### src/rtl/output_buffer_pkg.sv
// Shared sizing, mode codes and state encoding for the output buffer slice.
package output_buffer_pkg;
    localparam int N_DIM_ARRAY           = 4;
    localparam int N_DIM_ARRAY_LOG       = 2;
    localparam int OUTPUT_DATA_WIDTH     = 8;
    localparam int MAXIMUM_DILATION_BITS = 8;

    localparam logic [2:0] MODE_FC  = 3'd0;
    localparam logic [2:0] MODE_CNN = 3'd1;
    localparam logic [2:0] MODE_EWS = 3'd3;

    localparam int ROW_W = N_DIM_ARRAY * OUTPUT_DATA_WIDTH;
    localparam int CNT_W = N_DIM_ARRAY_LOG + 1;

    typedef logic signed [OUTPUT_DATA_WIDTH-1:0] word_t;
    typedef enum logic {ST_IDLE, ST_DRAIN} ob_state_e;
endpackage

### src/rtl/output_lane_select.sv
// Maps the held row onto the beat lanes: lane j carries word ptr+j while j < k, else zero.
module output_lane_select
    import output_buffer_pkg::*;
(
    input  logic [ROW_W-1:0]           words,
    input  logic [N_DIM_ARRAY_LOG-1:0] ptr,
    input  logic [CNT_W-1:0]           k,
    output logic [ROW_W-1:0]           serial_output,
    output logic [N_DIM_ARRAY-1:0]     out_word_mask
);
    logic [N_DIM_ARRAY_LOG-1:0] idx;
    word_t                      lane;

    always_comb begin
        serial_output = '0;
        out_word_mask = '0;
        idx           = '0;
        lane          = '0;
        for (int j = 0; j < N_DIM_ARRAY; j++) begin
            // Word index wraps modulo the row length.
            idx  = ptr + N_DIM_ARRAY_LOG'(j);
            lane = word_t'(words[int'(idx)*OUTPUT_DATA_WIDTH +: OUTPUT_DATA_WIDTH]);
            if (CNT_W'(j) < k) begin
                serial_output[j*OUTPUT_DATA_WIDTH +: OUTPUT_DATA_WIDTH] = lane;
                out_word_mask[j] = 1'b1;
            end
        end
    end
endmodule

### src/rtl/output_buffer.sv
// Write-back buffer: captures one PE-array row and drains it as masked beats under valid/ready.
module output_buffer
    import output_buffer_pkg::*;
(
    input  logic                             clk,
    input  logic                             reset,
    input  logic                             clear,
    input  logic [2:0]                       mode,
    input  logic                             load,
    output logic                             load_ready,
    input  logic [ROW_W-1:0]                 parallel_output_array,
    input  logic [MAXIMUM_DILATION_BITS-1:0] shift_output_buffer,
    output logic                             out_valid,
    input  logic                             out_ready,
    output logic [ROW_W-1:0]                 serial_output,
    output logic [N_DIM_ARRAY-1:0]           out_word_mask,
    output logic                             busy
);
    ob_state_e                  state_q;
    logic [ROW_W-1:0]           row_q;
    logic [N_DIM_ARRAY_LOG-1:0] ptr_q;
    logic [CNT_W-1:0]           remaining_q;
    logic [CNT_W-1:0]           shift_q;
    logic [CNT_W-1:0]           beat_k;
    logic [CNT_W-1:0]           shift_eff;
    logic                       pass_mode;
    logic                       load_acc;
    logic                       beat_acc;
    logic                       row_done;

    function automatic logic [CNT_W-1:0] clamp_shift(input logic [MAXIMUM_DILATION_BITS-1:0] s);
        if (s == '0)
            return CNT_W'(1);
        if (s > MAXIMUM_DILATION_BITS'(N_DIM_ARRAY))
            return CNT_W'(N_DIM_ARRAY);
        return s[CNT_W-1:0];
    endfunction

    always_comb begin
        pass_mode = 1'b0;
        case (mode)
            MODE_FC, MODE_EWS: pass_mode = 1'b1;
            MODE_CNN:          pass_mode = 1'b0;
            default:           pass_mode = 1'b0;
        endcase
    end

    // Pass-through modes are a whole-row beat, so they reuse the drain path with shift = N.
    assign shift_eff  = pass_mode ? CNT_W'(N_DIM_ARRAY) : clamp_shift(shift_output_buffer);
    assign beat_k     = (shift_q < remaining_q) ? shift_q : remaining_q;
    assign out_valid  = (state_q == ST_DRAIN);
    assign busy       = (state_q == ST_DRAIN);
    assign beat_acc   = out_valid && out_ready;
    assign row_done   = (remaining_q == beat_k);
    assign load_ready = (state_q == ST_IDLE) || (out_ready && (remaining_q <= shift_q));
    assign load_acc   = load && load_ready && !clear;

    always_ff @(posedge clk or negedge reset) begin
        if (!reset) begin
            state_q     <= ST_IDLE;
            row_q       <= '0;
            ptr_q       <= '0;
            remaining_q <= '0;
            shift_q     <= CNT_W'(1);
        end else if (clear) begin
            state_q     <= ST_IDLE;
            row_q       <= '0;
            ptr_q       <= '0;
            remaining_q <= '0;
        end else if (load_acc) begin
            state_q     <= ST_DRAIN;
            row_q       <= parallel_output_array;
            ptr_q       <= '0;
            remaining_q <= CNT_W'(N_DIM_ARRAY);
            shift_q     <= shift_eff;
        end else if (beat_acc) begin
            ptr_q       <= ptr_q + beat_k[N_DIM_ARRAY_LOG-1:0];
            remaining_q <= remaining_q - beat_k;
            if (row_done)
                state_q <= ST_IDLE;
        end
    end

    output_lane_select u_lane_select (
        .words         (row_q),
        .ptr           (ptr_q),
        .k             (beat_k),
        .serial_output (serial_output),
        .out_word_mask (out_word_mask)
    );

    // The mode code steers the datapath, so it must not move while a row is held.
    mode_stable_a: assert property (@(posedge clk) disable iff (!reset)
        (state_q != ST_IDLE) |-> $stable(mode));
endmodule

### config.mk
export PLATFORM = ihp-sg13g2
export DESIGN_NAME = output_buffer
export DESIGN_NICKNAME = d
export VERILOG_FILES = /design/src/rtl/output_buffer_pkg.sv /design/src/rtl/output_lane_select.sv /design/src/rtl/output_buffer.sv
export SDC_FILE = /design/constraint.sdc
export NUM_CORES = 1
export LEC_CHECK = 0
export ABC_AREA = 1
export BUFFER_PORTS_ARGS = -buffer_cell sg13g2_buf_2
export CORE_UTILIZATION = 45
export CTS_CLUSTER_SIZE = 5
export DETAILED_ROUTE_END_ITERATION = 10
export PLACE_DENSITY = 0.75
export SLEW_MARGIN = 20
export SYNTH_ARGS = -nofsm -noshare
export SYNTH_HDL_FRONTEND = slang
export SYNTH_SLANG_ARGS = --single-unit
### constraint.sdc
create_clock -name clk -period 1.5 [get_ports clk]
set_input_delay 0.075 -clock clk [delete_from_list [all_inputs] [get_ports clk]]
set_output_delay 0.075 -clock clk [all_outputs]
set_load 0.01 [all_outputs]
# == Word level (Yosys, flattened, before mapping) ==
# Index checks and enable logic that the tools add are counted.
# Widths: inputs -> output; s select.
# totals
reg_bits,41
out_inout_bits,39
# classes
addsub,5
n_lt_le_gt_ge,7
n_eq_ne,2
shift,4
n_mux,30
n_bitwise,2
reduce_logical,14
# ops
op,count
$shiftx 32x6->8,4
$mux 32,2
$mux 8,4
$mux 3,9
$mux 1,12
$gt 8x3->1 const B,1
$logic_not 8->1,1
$lt 1x3->1 const A,2
$lt 2x3->1 const A,2
$mux 2,3
$reduce_bool 3->1,2
$add 2x2->2 const B,2
$logic_and 1x1->1,4
$reduce_and 2->1,2
$eq 3x2->1 const B,1
$eq 3x3->1,1
$le 3x3->1,1
$logic_not 3->1,1
$lt 3x3->1,1
$sub 3x3->3,1
$add 2x1->2 const B,1
$add 2x2->2,1
$not 1->1,2
$reduce_bool 2->1,1
3 further kinds,3

# == Longest topological paths before layout ==
# Gate-level depths: netlist (run 1).
# depth
word_depth,7
depth_mapped,12

# == Cells and area by module ==
# From an unflattened synthesis (run 1), not the netlist that was laid out.
# unflattened
cells_unflattened,492
area_unflattened_um2,5695.4
# by_module_without_submodules
mod,n_inst,cells_each,area_per_inst_um2,seq_area_each_um2
output_buffer,1,228,3632.4,2008.5
output_lane_select,1,264,2063.0,0.0

# == Worst setup path after synthesis (run 1) ==
# Ideal clock, no wire load.
# synth_path
path_kind,reg2reg
from,reg shift_q[1]
to,reg row_q[0]
setup_ps,126
t_arrival_ps,1161
required_time_ps,1374
path_slack_ps,213
path_stages_with_launch,11
n_path_buf,1
period_less_slack_ps,1287
path_cell_list,dfrbpq_1 > xnor2_1 > nand3_1 > nand2_2 > nand2_2 > nand2_2 > nand2_2 > nand2_2 > nand2_2 > buf_8 > o21ai_1
# synth_via
elab_chain_cells,6
# synth_rtl
item,line,source
"start, declared",output_buffer.sv:23,logic [CNT_W-1:0] shift_q;
"start signal, assigned",output_buffer.sv:75,shift_q <= shift_eff;
$le 3x3->1,output_buffer.sv:55,assign load_ready = (state_q == ST_IDLE) || (out_ready && (remaining_q <= shift_q));
$logic_and 1x1->1,output_buffer.sv:55,
$logic_or 1x1->1,output_buffer.sv:55,
via load_ready,output_buffer.sv:10,"output logic load_ready,"
$logic_and 1x1->1 (2 in a row),output_buffer.sv:56,assign load_acc = load && load_ready && !clear;
$reduce_bool 2->1 (no line),-,
"end signal, assigned",output_buffer.sv:72,row_q <= parallel_output_array;
"end, declared",output_buffer.sv:20,logic [ROW_W-1:0] row_q;
# The timed path passes the listed nets, and every way through them passes these cells.
# A chain may end at the register's enable or synchronous reset.

# == Worst setup path in the final report (run 1) ==
# layout_path
from,reg remaining_q[1]
to,out serial_output[23]
# layout_via
elab_chain_cells,4
# layout_rtl
item,line,source
"start, declared",output_buffer.sv:22,logic [CNT_W-1:0] remaining_q;
"start signal, assigned",output_buffer.sv:74,remaining_q <= CNT_W'(N_DIM_ARRAY);
"start signal, assigned",output_buffer.sv:78,remaining_q <= remaining_q - beat_k;
$lt 3x3->1,output_buffer.sv:50,assign beat_k = (shift_q < remaining_q) ? shift_q : remaining_q;
$mux 3 *,output_buffer.sv:50,
$lt 2x3->1 *,output_lane_select.sv:23,if (CNT_W'(j) < k) begin
$mux 8 *,output_lane_select.sv:23,
"end, declared",output_buffer.sv:15,"output logic [ROW_W-1:0] serial_output,"
# Mark *: on every way between the ends. The rest lies on a longest branch, timed or not.

==> results of run 1 <==
[path summary, 6_finish.rpt]
kind                                     end  slack (ns)
setup / recovery           serial_output[23]       -0.09
hold / removal                      row_q[4]        0.01
setup reg to reg                   row_q[30]        0.08
hold reg to reg                     row_q[4]        0.32
max in group asynchronous          row_q[25]        0.95
min in group asynchronous           row_q[2]        0.09
[synthesized netlist by cell type]
cell type and n:
nor2_2 1, nor3_1 1, a22oi_1 1, a21oi_1 35, nand2_1 153, nor4_1 1
o21ai_1 65, xor2_1 1, dfrbpq_1 41, nand2_2 6, buf_4 1, nand3_1 12
inv_2 2, buf_8 3, nand3b_1 2, a21oi_2 1, nand2b_1 5, nor2b_1 2
nand4_1 2, inv_1 44, buf_2 2, nor2_1 11, xnor2_1 4, nor2b_2 1
buf_1 15
[registers in the layout (all words and copies together), names as in the netlist]
name	count
busy	1
ptr_q	2
remaining_q	3
row_q	32
shift_q	3
[power by group through the flow]
stage	sequential (mW)	combinational (mW)	clock [mW]
5_1_grt	1.56	0.509	0.567
2_1_floorplan	1.57	0.186	0
3_5_place_dp	1.57	0.347	0
3_3_place_gp	1.57	0.341	0
4_1_cts	1.56	0.373	0.516
6_report	1.56	0.464	0.510
[final cells by class]
class | count | area (um^2) | share of cell area (%)
sequential | 41 | 2020 | 29.4
multi-input combinational | 304 | 2640 | 38.4
inverter | 46 | 272 | 3.96
timing repair buffer | 178 | 1770 | 25.8
clock buffer | 9 | 131 | 1.90
clock inverter | 7 | 38.1 | 0.555
[logic make-up (layout without fill, tap and decap cells)]
| family | Yosys count | count (layout) | share of synthesized area (%) |
|---|---|---|---|
| AO/OA/AOI/OAI | 102 | 102 | 18.7 |
| XOR/XNOR | 5 | 5 | 1.45 |
| buffers and inverters | 67 | 240 | 9.33 |
| flip-flops | 41 | 41 | 40.2 |
| AND/OR/NAND/NOR | 197 | 197 | 30.4 |
[metal layers]
metal,global-route usage [%],part of all wire (%),vias up
Metal1,-,-,1686
Metal2,22.9,50,1437
Metal3,13.2,42,144
Metal4,0.259,7.5,2
Metal5,0,0.060,-
[layout by cell type (no fill, tap or decap)]
master,netlist,routed
nand2_1,153,150
buf_2,2,96
o21ai_1,65,65
buf_1,15,54
inv_1,44,47
dfrbpq_1,41,35
a21oi_2,1,19
a21oi_1,35,17
dlygate4sd3_1,0,15
buf_4,1,14
nand3_1,12,12
nand2_2,6,9
nor2_1,11,9
buf_8,3,8
dfrbpq_2,0,6
inv_2,2,5
nand2b_1,5,5
xnor2_1,4,4
nor2_2,1,3
nor2b_1,2,2
nand3b_1,2,2
nand4_1,2,2
xor2_1,1,1
inv_8,0,1
nor2b_2,1,1
nor3_1,1,1
a22oi_1,1,1
nor4_1,1,1
[worst reg2reg max path, stage delays in order (launching register included)]
cell and delay, ns:
dfrbpq_2 0.21, buf_8 0.08, xor2_1 0.09, nor2_1 0.13, nand3_1 0.15, nand2_2 0.07, nand2_2 0.05, nand2_2 0.05
nand3_1 0.11, inv_2 0.08, buf_8 0.09, buf_8 0.07, nand2_1 0.06, o21ai_1 0.04
[what timing repair did]
item                       4_1_cts  5_1_grt
gates resized for setup         15       40
setup endpoints to repair       25       73
setup buffers                   11       28
hold endpoints to repair         1       14
pin swaps                        4        7
hold buffers                     1       14
==> impl_metrics.py, run 1 <==
metrics = {
    "run_status": {
        "status": "complete, but fails checks",
        "violations": "negative setup slack",
    },
    "detailed_routing": {
        "drt_iter0_drc": 213,
        "dr_wl_metal3_um": 5590,
        "wl_metal4_um": 1000,
        "drc_errors": 0,
        "drt-total-wl_um": 13300,
        "wl_per_cell_um": 22.7,
        "drtAntennaViolNets": 0,
        "wl_metal2_um": 6710,
        "vias": 3269,
        "routed_via_density": 5.59,
        "drt_first_pass_iters": 4,
    },
    "synth": {
        "synth_top_area_cell": "dfrbpq_1",
        "yosys_register_bits": 41,
        "ys_warn_count": 1,
        "synth_nets": 460,
        "synth_top_area_share_pct": 40.2,
        "syn-instance-count": 412,
        "ys_types": 25,
        "yosys-top-cells-area": "dfrbpq_1 (40%), nand2_1 (22%), o21ai_1 (12%), a21oi_1 (6.4%), inv_1 (4.8%)",
        "syn_area_per_cell_um2": 12.1,
        "ys_seq_area_share_pct": 40.2,
        "netlist_area_mm2": 0.00500,
    },
    "final_layout": {
        "stdcell_area_mm2": 0.00687,
        "utilization_pct": 64.0,
        "syn_to_final_growth_pct": 37.4,
        "stdcell_count": 585,
        "fin_nets": 628,
        "final_layout_size_suffix_gt1_share_pct": 27.7,
        "antenna_cells": 0,
        "nFillCells": 574,
    },
    "timing": {
        "hold_ws_ns": 0.0124,
        "fin_tns_setup_ns": -1.08,
        "fin_crit_sh_pct": 106,
        "drv_fanout": 0,
        "rsz0062_at_grt": "yes",
        "maxSlewViolCount": 0,
        "fmax_mhz": 631,
        "worst_slack_ns": -0.0860,
        "hold_viol": 0,
        "setup_violations": 24,
        "slew_headroom_pct": 90.8,
        "tightest_slew_ns": 0.231,
        "clock_skew_ns": 0.00885,
        "fin_crit_ns": 1.59,
    },
    "setup_path": {
        "crit_chain": "xnor2_1 > nand3_1 > buf_1 > buf_2 > nand3b_1 > nand2_2 > o21ai_1 > inv_2 > buf_8 > a21oi_2 > buf_2",
        "arrival_ns": 1.51,
        "crit_type": "flop to primary output",
        "reg2reg_depth": 13,
        "startpoint": "remaining_q[1]",
        "path_buf_inv": 5,
        "crit_family": "buffers and inverters",
        "max_stage_delay_ns": 0.21,
        "r2r-start": "remaining_q[1]",
        "worst-path-stages": 11,
        "endpoint_kind": "primary output",
        "setup.worst_path.start_class": "flop",
        "crit_top_cell": "buf_2",
        "cp_slowest_cell": "dfrbpq_2",
        "crit_required_ns": 1.42,
        "crit_fanout": 8,
    },
    "placed_design": {
        "gp_routability_congestion": 0.559,
        "dp_slack_ns": 0.0183,
        "dp.cells": 519,
        "portBuffers": 86,
        "postPlaceCellArea_mm2": 0.00590,
        "dp_hpwl_um": 9980,
    },
    "die": {
        "rows": 27,
        "dieArea_mm2": 0.0197,
        "ios": 87,
        "tap_cells": 0,
        "die_h_um": 140,
        "core_mm2": 0.0107,
        "initial_core_util_pct": 46.6,
        "die_w_um": 140,
    },
    "global_routing": {
        "grt.overflow.total": 0,
        "grt_pass1_wl_um": 19200,
        "antenna_found_initial": 0,
        "grt_pass1_vias": 2943,
        "grt_usage_pct": 8.78,
        "grt_max_degree": 9,
    },
    "worst_hold_path": {
        "hold_path_depth": 3,
        "holdCritStartpoint": "parallel_output_array[4]",
        "hold_path_class": "input pin to flop",
    },
    "power_and_ir_drop": {
        "power_frac_comb_pct": 18.3,
        "total_power_mw": 2.53,
        "p_leak_nw": 286,
        "intPower_mw": 1.98,
        "p_sw_mw": 0.548,
        "power_frac_seq_pct": 61.5,
        "switching_share_pct": 21.7,
        "power.density_mw_per_mm2": 368,
        "clockPowerShare_pct": 20.1,
        "ir_worst_vdd_mv": 3.86,
    },
    "job": {
        "max_cap_violations": 0,
    },
    "clock_tree": {
        "tritoncts": "built",
        "numClockSinks": 41,
        "cts_buffers": 9,
        "htreeDepth": 3,
        "cts.reportedPaths.clkPinSlew_ns": 0.04,
        "insertion_delay_ns": 0.23,
        "clk_path_buf_depth": 2,
        "root_buffer": "buf_4",
    },
}
(Power assumes the default switching activity.)
==> run 2: changes to the inputs <==
--- a/config.mk
+++ b/config.mk
@@ -11,6 +11,7 @@
 export CTS_CLUSTER_SIZE = 5
 export DETAILED_ROUTE_END_ITERATION = 10
 export PLACE_DENSITY = 0.75
+export REMOVE_ABC_BUFFERS = 1
 export SLEW_MARGIN = 20
 export SYNTH_ARGS = -nofsm -noshare
 export SYNTH_HDL_FRONTEND = slang
==> impl_metrics.py, run 2 (synthesized netlist as in run 1, its figures left out) <==
metrics = {
    "die": {
        "dieArea_mm2": 0.0197,
        "ios": 87,
        "core_mm2": 0.0107,
        "die_h_um": 140,
        "die_w_um": 140,
        "tap_cells": 0,
        "initial_core_util_pct": 46.6,
        "rows": 27,
    },
    "final_layout": {
        "final_layout_size_suffix_gt1_share_pct": 34.1,
        "syn_to_final_growth_pct": 49.9,
        "nFillCells": 535,
        "final_common_cell": "nand2_1",
        "reg_top3": "row_q x32, remaining_q x3, shift_q x3",
        "largest_reg_flops": 32,
        "stdcell_count": 595,
        "fin_nets": 638,
        "antenna_cells": 0,
        "final_cell_mix": "nand2_1 (117), buf_2 (92), o21ai_1 (65)",
        "top_register": "row_q",
    },
    "detailed_routing": {
        "vias": 3259,
        "wl_metal4_um": 633,
        "wl_per_cell_um": 22.6,
        "drt_iter0_drc": 263,
        "dr_wl_metal3_um": 5640,
        "routed_via_density": 5.48,
        "wl_metal2_um": 7170,
        "drc_errors": 0,
        "drtAntennaViolNets": 0,
        "drt-total-wl_um": 13400,
        "drt_first_pass_iters": 4,
    },
    "run_status": {
        "violations": "negative setup slack",
        "status": "complete, but fails checks",
    },
    "power_and_ir_drop": {
        "power.density_mw_per_mm2": 353,
        "ir_worst_vdd_mv": 11.4,
        "p_leak_nw": 261,
    },
    "timing": {
        "fmax_mhz": 641,
        "clock_skew_ns": 0.00586,
        "maxSlewViolCount": 0,
        "fin_crit_sh_pct": 104,
        "slew_headroom_pct": 90.6,
        "tightest_slew_ns": 0.236,
        "worst_slack_ns": -0.0609,
        "hold_viol": 0,
        "drv_fanout": 0,
        "fin_crit_ns": 1.56,
        "rsz0062_at_grt": "yes",
        "setup_violations": 12,
    },
    "setup_path": {
        "crit_required_ns": 1.42,
        "crit_fanout": 6,
        "setup.worst_path.start_class": "flop",
        "endpoint_kind": "primary output",
        "crit_type": "flop to primary output",
        "arrival_ns": 1.49,
    },
    "clock_tree": {
        "root_buffer": "buf_4",
        "clk_path_buf_depth": 2,
        "cts.reportedPaths.clkPinSlew_ns": 0.05,
        "cts_buffers": 9,
        "insertion_delay_ns": 0.23,
        "numClockSinks": 41,
        "htreeDepth": 3,
        "tritoncts": "built",
    },
    "global_routing": {
        "grt_pass1_vias": 3116,
        "grt_usage_pct": 8.83,
        "antenna_found_initial": 0,
        "grt.overflow.total": 0,
        "grt_pass1_wl_um": 19700,
        "grt_max_degree": 9,
    },
    "placed_design": {
        "gp_routability_congestion": 0.533,
        "portBuffers": 86,
        "dp_hpwl_um": 9740,
        "dp.cells": 519,
        "dp_slack_ns": -0.0332,
    },
    "job": {
        "max_cap_violations": 0,
    },
    "worst_hold_path": {
        "hold_path_class": "input pin to flop",
    },
}
==> run 2: worst paths after layout <==
check | start | depth (start not counted) | to | slack, ns
setup / recovery | remaining_q[1] | 11 | serial_output[20] | -0.06
hold / removal | parallel_output_array[0] | 3 | row_q[0] | 0.02
setup reg to reg | remaining_q[2] | 14 | row_q[13] | 0.02
hold reg to reg | row_q[15] | 2 | row_q[15] | 0.32
max in group asynchronous | reset | 3 | row_q[19] | 0.99
min in group asynchronous | reset | 1 | row_q[5] | 0.11
==> run 2: repair_timing <==
item	CTS	global route
setup buffers	23	15
hold buffers	19	11
gates resized for setup	23	90
pin swaps	5	8
endpoints found under the hold margin	19	11
setup endpoints to repair	44	66
==> run 2: layout make-up <==
class	count	area, um^2	area share [%]
flip-flops and latches	41	2020	26.9
inverters	46	296	3.95
multi-input cells	304	2780	37.1
repair buffers	188	2230	29.8
clock inverters	7	38.1	0.508
clock buffers	9	131	1.74
==> run 2: layer usage <==
layer,share of wire (%),global-route usage [%]
Metal4,4.7,0.118
Metal3,42,13.5
Metal5,0,0
Metal2,53,22.9
==> run 2: power by group <==
group | internal, mW | total [mW] | switching, mW
logic | 0.286 | 0.570 | 0.284
clock network | 0.235 | 0.518 | 0.283
registers | 1.54 | 1.56 | 0.0202
==> run 2: stage by stage <==
step | total power [mW] | area, um^2 | hold slack [ns] | setup TNS (ns) | util [%]
3_3_place_gp | 1.91 | 5890 | 0.212 | 0 | 54.9
5_1_grt | 2.75 | 7490 | 0.00627 | -4.73 | 69.8
6_report | 2.65 | 7490 | 0.0184 | -0.352 | 69.8
4_1_cts | 2.51 | 6620 | 0.00222 | -0.0976 | 61.7
3_5_place_dp | 1.92 | 5890 | 0.210 | -0.323 | 54.9
2_1_floorplan | 1.74 | 4790 | 0.128 | -7.72 | -
==> run 2: critical path, stage by stage, from the launching register on <==
cell and delay, ns:
dfrbpq_2 0.22, inv_1 0.06, nor2_1 0.10, a21oi_2 0.10
buf_2 0.12, nand3b_1 0.07, nand2_2 0.09, o21ai_1 0.16
inv_2 0.06, buf_4 0.10, a21oi_1 0.07, buf_2 0.10
==> run 3: changes to the inputs <==
--- a/config.mk
+++ b/config.mk
@@ -5,10 +5,9 @@
 export SDC_FILE = /design/constraint.sdc
 export NUM_CORES = 1
 export LEC_CHECK = 0
-export ABC_AREA = 1
 export BUFFER_PORTS_ARGS = -buffer_cell sg13g2_buf_2
 export CORE_UTILIZATION = 45
-export CTS_CLUSTER_SIZE = 5
+export CTS_CLUSTER_SIZE = 4
 export DETAILED_ROUTE_END_ITERATION = 10
 export PLACE_DENSITY = 0.75
 export REMOVE_ABC_BUFFERS = 1
==> impl_metrics.py, run 3 <==
metrics = {
    "run_status": {
        "status": "finished clean",
    },
    "detailed_routing": {
        "wl_metal2_um": 6820,
        "drt_first_pass_iters": 4,
        "wl_per_cell_um": 25.3,
        "drt-total-wl_um": 11700,
        "wl_metal4_um": 398,
        "dr_wl_metal3_um": 4460,
        "vias": 2701,
        "routed_via_density": 5.86,
        "drc_errors": 0,
        "drtAntennaViolNets": 0,
        "drt_iter0_drc": 193,
    },
    "final_layout": {
        "final_common_cell": "buf_2",
        "final_layout_size_suffix_gt1_share_pct": 28.6,
        "syn_to_final_growth_pct": 26.9,
        "reg_top3": "row_q x32, remaining_q x3, shift_q x3",
        "antenna_cells": 0,
        "top_register": "row_q",
        "final_cell_mix": "buf_2 (96), inv_1 (51), o21ai_1 (45)",
        "fin_nets": 504,
        "largest_reg_flops": 32,
        "stdcell_area_mm2": 0.00676,
        "nFillCells": 617,
    },
    "synth": {
        "ys_types": 33,
        "yosys_register_bits": 41,
        "ys_seq_area_share_pct": 37.7,
        "synth_commonest_cells": "o21ai_1 (45), inv_1 (44), dfrbpq_1 (41), nand2_1 (40), nor2b_1 (33)",
        "yosys-top-cells-area": "dfrbpq_1 (38%), mux4_1 (21%), o21ai_1 (7.7%), nor2b_1 (5.6%), nand2_1 (5.4%)",
        "synth.most_common_cell": "o21ai_1",
        "netlist_area_mm2": 0.00533,
        "synthFlopType": "dfrbpq_1",
        "syn-instance-count": 312,
        "synth_top_area_share_pct": 37.7,
        "synth_top_area_cell": "dfrbpq_1",
        "syn_area_per_cell_um2": 17.1,
        "ys_warn_count": 1,
    },
    "global_routing": {
        "grt_pass1_vias": 2612,
        "grt_usage_pct": 7.62,
        "antenna_found_initial": 0,
        "grt_pass1_wl_um": 17400,
        "grt.overflow.total": 0,
        "grt_max_degree": 9,
    },
    "die": {
        "rows": 28,
        "die_w_um": 144,
        "tap_cells": 0,
        "core_mm2": 0.0115,
        "initial_core_util_pct": 46.4,
        "ios": 87,
        "dieArea_mm2": 0.0207,
        "die_h_um": 144,
    },
    "setup_path": {
        "r2r-start": "remaining_q[0]",
        "rr_endpoint": "row_q[28]",
        "setup.worst_path.start_class": "flop",
        "crit_fanout": 6,
        "endpoint_kind": "primary output",
        "arrival_ns": 1.34,
        "crit_type": "flop to primary output",
        "reg2reg_depth": 8,
        "crit_required_ns": 1.42,
        "rrSetupSlack_ns": 0.13,
    },
    "power_and_ir_drop": {
        "total_power_mw": 2.49,
        "ir_worst_vdd_mv": 3.35,
        "p_leak_nw": 336,
        "power.density_mw_per_mm2": 369,
    },
    "timing": {
        "maxSlewViolCount": 0,
        "slew_headroom_pct": 88.9,
        "drv_fanout": 0,
        "fmax_mhz": 709,
        "fin_crit_ns": 1.41,
        "hold_viol": 0,
        "setup_violations": 0,
        "tightest_slew_ns": 0.279,
        "rsz0062_at_grt": "yes",
        "clock_skew_ns": 0.00407,
        "fin_crit_sh_pct": 94.0,
    },
    "clock_tree": {
        "tritoncts": "built",
        "cts.reportedPaths.clkPinSlew_ns": 0.05,
        "insertion_delay_ns": 0.24,
        "clk_path_buf_depth": 2,
        "cts_buffers": 9,
        "htreeDepth": 3,
        "numClockSinks": 41,
        "root_buffer": "buf_4",
    },
    "placed_design": {
        "postPlaceCellArea_mm2": 0.00612,
        "gp_routability_congestion": 0.535,
        "dp_hpwl_um": 9120,
        "portBuffers": 86,
    },
    "worst_hold_path": {
        "holdCritStartpoint": "parallel_output_array[25]",
        "hold_path_class": "input pin to flop",
        "holdPathEnd": "row_q[25]",
        "hold_path_depth": 3,
    },
    "job": {
        "max_cap_violations": 0,
    },
}
==> run 3: cell count changes after synthesis, sizes merged, moves of 10 or more <==
cell,before,now
nand2,159,40
nand3,12,2
nor2b,3,35
a21oi,36,16
mux4,0,30
o21ai,65,45
==> run 3: cell type report <==
cell class | instances | area [um^2] | area share [%]
multi-input combinational | 208 | 2800 | 41.4
timing repair buffer | 152 | 1530 | 22.7
sequential | 41 | 2020 | 29.8
inverter | 44 | 240 | 3.54
clock buffer | 9 | 131 | 1.93
clock inverter | 7 | 38.1 | 0.564
==> run 3: routing by layer <==
| metal | global-route usage, % | vias to the layer above | share of wire (%) |
|---|---|---|---|
| Metal1 | - | 1420 | - |
| Metal2 | 21.3 | 1200 | 58 |
| Metal3 | 10.4 | 81 | 38 |
| Metal4 | 0.113 | 0 | 3.4 |
| Metal5 | 0 | - | 0 |
==> run 3: cell families (layout without fill, tap and decap cells) <==
kind of cell    after synthesis  count (layout)  synth area share (%)
xor+xnor                      2               2                 0.545
simple gates                107             107                  17.2
buf+inv                      63             212                  10.1
mux                          33              33                  22.5
flops                        41              41                  37.7
compound gates               66              66                  11.9
==> run 3: what timing repair did <==
item                                    4_1_cts  5_1_grt
hold buffers                                  1       18
gates resized for setup                       2       23
hold endpoints to repair                      2       18
setup buffers                                 1        9
cloned                                        0        0
pin swaps                                     1        2
endpoints found under the setup margin       15       45
==> run 3: how the worst max path moves through the flow <==
stage	from	to	slack [ns]	depth (start not counted)
finish	shift_q[1]	serial_output[18]	0.09	8
CTS	shift_q[2]	serial_output[22]	0.0002	8
global route	shift_q[1]	serial_output[20]	-0.03	8
global placement	shift_q[1]	row_q[19]	0.13	8
detailed placement	shift_q[1]	row_q[3]	0.06	8
floorplan	ptr_q[0]	ptr_q[1]	-0.05	4
==> run 3: stage by stage <==
| step | setup slack (ns) | setup TNS [ns] | hold slack (ns) | utilization (%) | cells |
|---|---|---|---|---|---|
| finish | 0.0893 | 0 | 0.0132 | 58.9 | 461 |
| CTS | 0.000185 | 0 | 0.00323 | 55.0 | 434 |
| global route | -0.0334 | -0.234 | 0.0000343 | 58.9 | 461 |
| detailed placement | 0.0586 | 0 | 0.221 | 53.3 | 416 |
| floorplan | -0.0486 | -0.0486 | 0.128 | - | 293 |
| global placement | 0.127 | 0 | 0.219 | 53.3 | 416 |
==> run 3: worst max-delay path, stage by stage, from the launching register on <==
cell and delay [ns]:
dfrbpq_2 0.21, nor2b_2 0.11, or2_2 0.13, a221oi_1 0.17
inv_1 0.11, a21oi_2 0.14, buf_8 0.12, nor2b_2 0.03
buf_2 0.09
==> run 3: power breakdown <==
part / internal, mW / switching (mW) / total (mW)
Clock: 0.234 / 0.267 / 0.501
Combinational: 0.221 / 0.170 / 0.392
Sequential: 1.55 / 0.0512 / 1.60
Total: 2.00 / 0.488 / 2.49
